$ cat src/rtl/mem_stage.sv
// Memory-access stage: one word load/store per instruction over a req/ack bus, result to writeback via valid/ready.
// Optional bus timeout enabled by defining MEM_STAGE_TIMEOUT_EN (default build waits on mem_ack indefinitely).
module mem_stage #(
  parameter int DBITS          = 32,
  parameter int TIMEOUT_CYCLES = 255
) (
  input  logic             clk,
  input  logic             reset_n,
  input  logic             in_valid,
  output logic             in_ready,
  input  logic             in_is_load,
  input  logic             in_is_store,
  input  logic [DBITS-1:0] in_addr,
  input  logic [DBITS-1:0] in_wdata,
  output logic             out_valid,
  input  logic             out_ready,
  output logic [DBITS-1:0] out_data,
  output logic             out_err,
  output logic             mem_req,
  output logic             mem_we,
  output logic [DBITS-1:0] mem_addr,
  output logic [DBITS-1:0] mem_wdata,
  input  logic             mem_ack,
  input  logic [DBITS-1:0] mem_rdata
);

  if ((DBITS % 8) != 0 || DBITS < 16 || TIMEOUT_CYCLES < 1) begin : g_bad_param
    $error("mem_stage: DBITS must be a multiple of 8 and >= 16, TIMEOUT_CYCLES >= 1");
  end

  typedef enum logic [1:0] {IDLE, REQ, RESP} state_t;

  state_t           state_q;
  logic [DBITS-1:0] out_data_q;
  logic             out_err_q;
  logic             mem_we_q;
  logic [DBITS-1:0] mem_addr_q;
  logic [DBITS-1:0] mem_wdata_q;
  logic             is_mem_op;
  logic             bad_op;

`ifdef MEM_STAGE_TIMEOUT_EN
  localparam int             CW      = $clog2(TIMEOUT_CYCLES + 1);
  localparam logic [CW-1:0]  TO_LAST = CW'(TIMEOUT_CYCLES - 1);
  logic [CW-1:0]             cnt_q;
`endif

  // Handshake signals come straight from state so no input reaches an output combinationally.
  assign in_ready  = (state_q == IDLE);
  assign out_valid = (state_q == RESP);
  assign mem_req   = (state_q == REQ);
  assign out_data  = out_data_q;
  assign out_err   = out_err_q;
  assign mem_we    = mem_we_q;
  assign mem_addr  = mem_addr_q;
  assign mem_wdata = mem_wdata_q;

  assign is_mem_op = in_is_load | in_is_store;
  assign bad_op    = (in_is_load & in_is_store) | (|in_addr[1:0]);

  always_ff @(posedge clk or negedge reset_n) begin
    if (!reset_n) begin
      state_q     <= IDLE;
      out_data_q  <= '0;
      out_err_q   <= 1'b0;
      mem_we_q    <= 1'b0;
      mem_addr_q  <= '0;
      mem_wdata_q <= '0;
`ifdef MEM_STAGE_TIMEOUT_EN
      cnt_q       <= '0;
`endif
    end else begin
      case (state_q)
        IDLE: begin
          if (in_valid) begin
            if (!is_mem_op) begin
              out_data_q <= in_addr;
              out_err_q  <= 1'b0;
              state_q    <= RESP;
            end else if (bad_op) begin
              out_data_q <= '0;
              out_err_q  <= 1'b1;
              state_q    <= RESP;
            end else begin
              mem_addr_q  <= in_addr;
              mem_we_q    <= in_is_store;
              mem_wdata_q <= in_wdata;
`ifdef MEM_STAGE_TIMEOUT_EN
              cnt_q       <= '0;
`endif
              state_q     <= REQ;
            end
          end
        end
        REQ: begin
          // An ack on the final allowed cycle takes priority over the timeout.
          if (mem_ack) begin
            out_data_q <= mem_we_q ? '0 : mem_rdata;
            out_err_q  <= 1'b0;
            state_q    <= RESP;
          end
`ifdef MEM_STAGE_TIMEOUT_EN
          else if (cnt_q == TO_LAST) begin
            out_data_q <= '0;
            out_err_q  <= 1'b1;
            state_q    <= RESP;
          end else begin
            cnt_q <= cnt_q + 1'b1;
          end
`endif
        end
        RESP: begin
          if (out_ready) state_q <= IDLE;
        end
        default: state_q <= IDLE;
      endcase
    end
  end

endmodule

$ cat config.mk
export PLATFORM = ihp-sg13g2
export DESIGN_NAME = mem_stage
export DESIGN_NICKNAME = d
export VERILOG_FILES = /design/src/rtl/mem_stage.sv
export SDC_FILE = /design/constraint.sdc
export NUM_CORES = 1
export LEC_CHECK = 0
export CORE_UTILIZATION = 57
export CTS_CLUSTER_DIAMETER = 30
export DETAILED_ROUTE_END_ITERATION = 12
export DONT_BUFFER_PORTS = 1
export PLACE_DENSITY = 0.87
export SYNTH_ARGS = -nofsm -noshare
export SYNTH_HDL_FRONTEND = slang
export SYNTH_SLANG_ARGS = --single-unit
$ cat constraint.sdc
create_clock -name clk -period 2 [get_ports clk]
set_input_delay 0.4 -clock clk [delete_from_list [all_inputs] [get_ports clk]]
set_output_delay 0.4 -clock clk [all_outputs]
set_load 0.01 [all_outputs]
### Word level (Yosys, flattened, before mapping)

Cells that the tools add are included.

* bits in registers: 100
* input port bits: 103
* output and inout port bits: 101
* logic and storage cells: 39

* equal/unequal tests: 6
* multiplexer cells: 17
* bitwise operators: 4
* reduce and logical (&&, ||, !) cells: 6

Operator list (number)
* 2-to-1 mux 32 bit: 5
* one-hot mux 32 bit (2 select lines): 1
* 2-to-1 mux 2 bit: 5
* AND reduction 4 bit: 2
* one-hot mux 2 bit (3 select lines): 1
* 2-to-1 mux 1 bit: 4
* != test 2 x 1 -> 1 bit, second input constant: 2
* != test 3 x 2 -> 1 bit, second input constant: 1
* AND reduction 3 bit: 1
* equality test 2 x 1 -> 1 bit, second input constant: 1
* equality test 2 bit, second input constant: 1
* logical NOT 2 bit: 1
* != test 2 bit, second input constant: 1
* OR 1 bit: 2
* one-hot mux 1 bit (2 select lines): 1
* nonzero test 2 bit: 1
* OR reduction 2 bit: 1
* bitwise AND 1 bit: 1
* NOT 1 bit: 1

### Depth between registers and ports, before layout

* depth after elaboration: 6
* gate-level depth with buffers: 7

### Worst setup path before layout

No wires, ideal clock.

* path kind: input to register
* start point: in in_is_load
* end point: reg out_data_q[10] (netlist: out_data[10])
* arrival time: 1057 ps
* required time: 1878 ps
* setup slack: 821 ps
* stages: 5
* cell sequence: xor2_1 > a221oi_1 > buf_4 > buf_8 > mux2_1

* word-level cells in the longest chain between the ends: 4
* elaborated cells between the ends (all ways): 8
* those cells by class: eq/ne (1); mux (3); bitwise (3); reduce/logical (1)

RTL lines
* start: declaration: line 11 `input logic in_is_load,`
* bitwise AND 1 bit or OR 1 bit (tied branches): line 59, 58
* OR 1 bit or 2-to-1 mux 32 bit (tied branches): line 59, 76
* != test 3 x 2 -> 1 bit (no line) or 2-to-1 mux 32 bit (tied branches)
* AND reduction 4 bit (no line) or one-hot mux 32 bit (2 select lines) (tied branches)
* end signal: assignment: line 77 `out_data_q <= in_addr;`
* end signal: assignment: line 98 `out_data_q <= mem_we_q ? '0 : mem_rdata;`
* end: declaration: line 34 `logic [DBITS-1:0] out_data_q;`

Parallel ways exist; a longest one is shown, timed or not. The select of a mux whose other input is x is not followed.
A chain may end at the register's enable or synchronous reset.

### Final worst setup path

* start point: reg state_q[0]
* end point: reg mem_addr_q[12] (netlist: mem_addr[12])

* word-level cells in the longest chain between the ends: 2

RTL lines
* start: declaration: line 33 `state_t state_q;`
* start signal: assignment: line 63 `state_q <= IDLE;`
* start signal: assignment: line 79 `state_q <= RESP;`
* start signal: assignment: line 83 `state_q <= RESP;`
* logical NOT 2 bit: line 73 `case (state_q)`
* AND reduction 4 bit (no line)
* end signal: assignment: line 85 `mem_addr_q <= in_addr;`
* end: declaration: line 37 `logic [DBITS-1:0] mem_addr_q;`

Every way passes these cells.

==> metrics.md <==
| Metric | Value |
|---|---|
| Status | `complete, but fails checks` |
| Violated checks | `fanout limit` |
| Postcts setup bufs | `0` |
| # DRC | `0` |
| Fin Setup TNS | `0 ps` |
| Nets | `462` |
| Syn Std Cell Area | `8040 um2` |
| Worst-margin pin slew | `246 ps` |
| Tot GR Track Use | `just under 9%` |
| CP required | `2210 ps` |
| Setup Viol. Count Final | `0` |
| DR iter-0 viols | `135` |
| WP data arrival | `1600 ps` |
| WP buf/inv | `2` |
| Root Buffer | `buf_4` |
| Vias in the first global route | `2730` |
| Worst setup EP type | `flop` |
| FF+latch count, synth | `100` |
| Core area | `13800 um2` |
| RR Startpoint | `state_q[0]` |
| Worst path cell trace | `nor4_2, nand3_1, buf_2, buf_1, mux2_1` |
| Diodes inserted | `0` |
| Crit path largest cell delay | `250 ps` |
| Fmax | `between 700 and 800 MHz` |
| Hold Crit Class | `in -> reg` |
| Initial Util | `between 50% and 60%` |
| DIE AREA | `approximately 24000 um2` |
| RSZ-0062 raised after global routing | `false` |
| Clock buffer depth | `2` |
| Sequential element share of the synthesized area | `61.0%` |
| Ratio of cells with drive above 1 in the final layout | `6.50%` |
| Maxcap violations | `0` |
| Clock Sinks | `100` |
| Clock Latency Late Sink | `330 ps` |
| Fin Hold WS | `164 ps` |
| Post-DRT Antenna Nets | `0` |
| Area after DPL | `7810 um2` |
| Place WS | `429 ps` |
| Slowest-stage cell, CP | `nand3_1` |
| Final WS setup | `about 620 ps` |
| Top-area cell type share of the netlist area | `61.0%` |
| Final HPWL DP | `12500 um` |
| Worst Path Max Fanout | `8` |
| DR pass1 iterations | `4` |
| Final Hold Violating Endpoints | `0` |
| WS Path Type | `reg -> reg` |
| CP startpoint | `state_q[0]` |
| Cell Rows | `31` |
| Routed via count | `2538` |
| Post-layout minimum cycle time | `1380 ps` |
| # IOs | `between 200 and 250` |
| Clk_skew | `~6.7 ps` |
| Cell count after synthesis | `~330` |
| WL/cell | `42.2 um` |
| Drt total wl | `between 15000 and 20000 um` |
| Grt total ovfl | `0` |
| I/O Buffers | `0` |
| Ranking of synthesized cells by area | `dfrbpq_1, mux2_1, nand3_1` |
| Count leader, synth | `dfrbpq_1` |
| First-pass GRT wire length | `22700 um` |
| Tap cells | `0` |
| Post-Syn Nets | `~440` |
| Synth Flop Type | `dfrbpq_1` |
| Post-route cell area | `slightly above 8000 um2` |
| Area Overhead vs Synth | `2.84%` |
| H-tree levels | `4` |
| Finished Layout Cells | `between 300 and 400` |
| Startpoint types | `flop` |
| TritonCTS clock tree | `built` |
| Max transition margin | `around nine tenths` |
| Die height | `154 um` |
| Fin util | `59.7%` |
| Max-fanout violation count | `1` |
| Top cells by count, synth | `dfrbpq_1, mux2_1, inv_1, nand3_1, o21ai_1` |
| DP Cell Count | `340` |
| Resized cells post-CTS | `0` |
| Ys Warns | `1` |
| Initial antenna violation count | `0` |
| Num CTS Buffers | `17` |
| Static leakage power | `407 nW` |
| Min-delay src | `mem_ack` |
| Pwr dens | `699 nW/um2` |
| Largest net degree at the start of global routing | `101` |
| Average size of a mapped cell | `24.1 um2` |
| Clock transition at path regs | `40 ps` |
| Routed vias/inst | `6.88` |
| CTS Hold Bufs | `0` |
| Max rail drop VDD | `0.00560 V` |
| Max Slew Vio Count | `0` |
| RePlAce Congestion | `just under 0.6` |
| Overall power | `5.77 mW` |
| Die W | `between 150 and 200 um` |
| Period utilisation layout | `69.1%` |
| Distinct cell type count of the synthesized netlist | `20` |
| Synth area leader | `dfrbpq_1` |
| Critical path's top delay family | `simple AND/OR/NAND/NOR gates` |
==> metal layers <==
metal | vias to the layer above | routed length, um | global-route usage, %
Metal1 | 1283 | - | -
Metal2 | 1223 | 7760 | 20.3
Metal3 | 32 | 7720 | 15.5
Metal4 | 0 | 111 | 0
Metal5 | - | 0 | 0
==> cells in the final DEF (no fill, tap or decap), drive strengths merged <==
master,netlist,layout
nor2b,1,1
nand3,33,33
mux2,96,96
xor2,1,1
dfrbpq,100,100
nand2,1,1
nand2b,4,4
o21ai,33,33
nor2,3,3
nor4,1,1
or2,1,1
buf,23,47
inv,33,45
a221oi,1,1
and2,2,2
==> power breakdown <==
group	internal, mW	switching, mW
logic	0.383	0.167
registers	3.63	0.489
clock network	0.621	0.479
==> state kept, by name (all words and copies together) (netlist names) <==
name,count
out_err,1
out_data,32
mem_addr,32
mem_we,1
state_q,2
mem_wdata,32
==> cell families (layout without fill, tap and decap cells) <==
kind of cell	after synthesis	in the layout	share of synthesized area (%)
AO/OA/AOI/OAI	34	34	3.91
XOR/XNOR	1	1	0.181
buffers and inverters	56	92	7.97
flip-flops	100	100	61.0
multiplexers	96	96	21.7
AND/OR/NAND/NOR	46	46	5.31
==> layout make-up <==
cell class,count,area [um2]
Clock buffer,17,392
Clock inverter,12,65.3
Fill cell,646,5570
Inverter,33,180
Multi-Input combinational cell,177,2500
Sequential cell,100,4900
Timing Repair Buffer,30,232
==> worst paths after layout <==
check	to	slack (ps)	depth (start not counted)
max reg2reg	mem_addr[12]	620	5
min	state_q[0]	160	1
max in group asynchronous	mem_addr[7]	1780	0
min reg2reg	mem_addr[1]	320	1
max	mem_addr[12]	620	5
min in group asynchronous	out_data[28]	170	0
(Power assumes the default switching activity.)
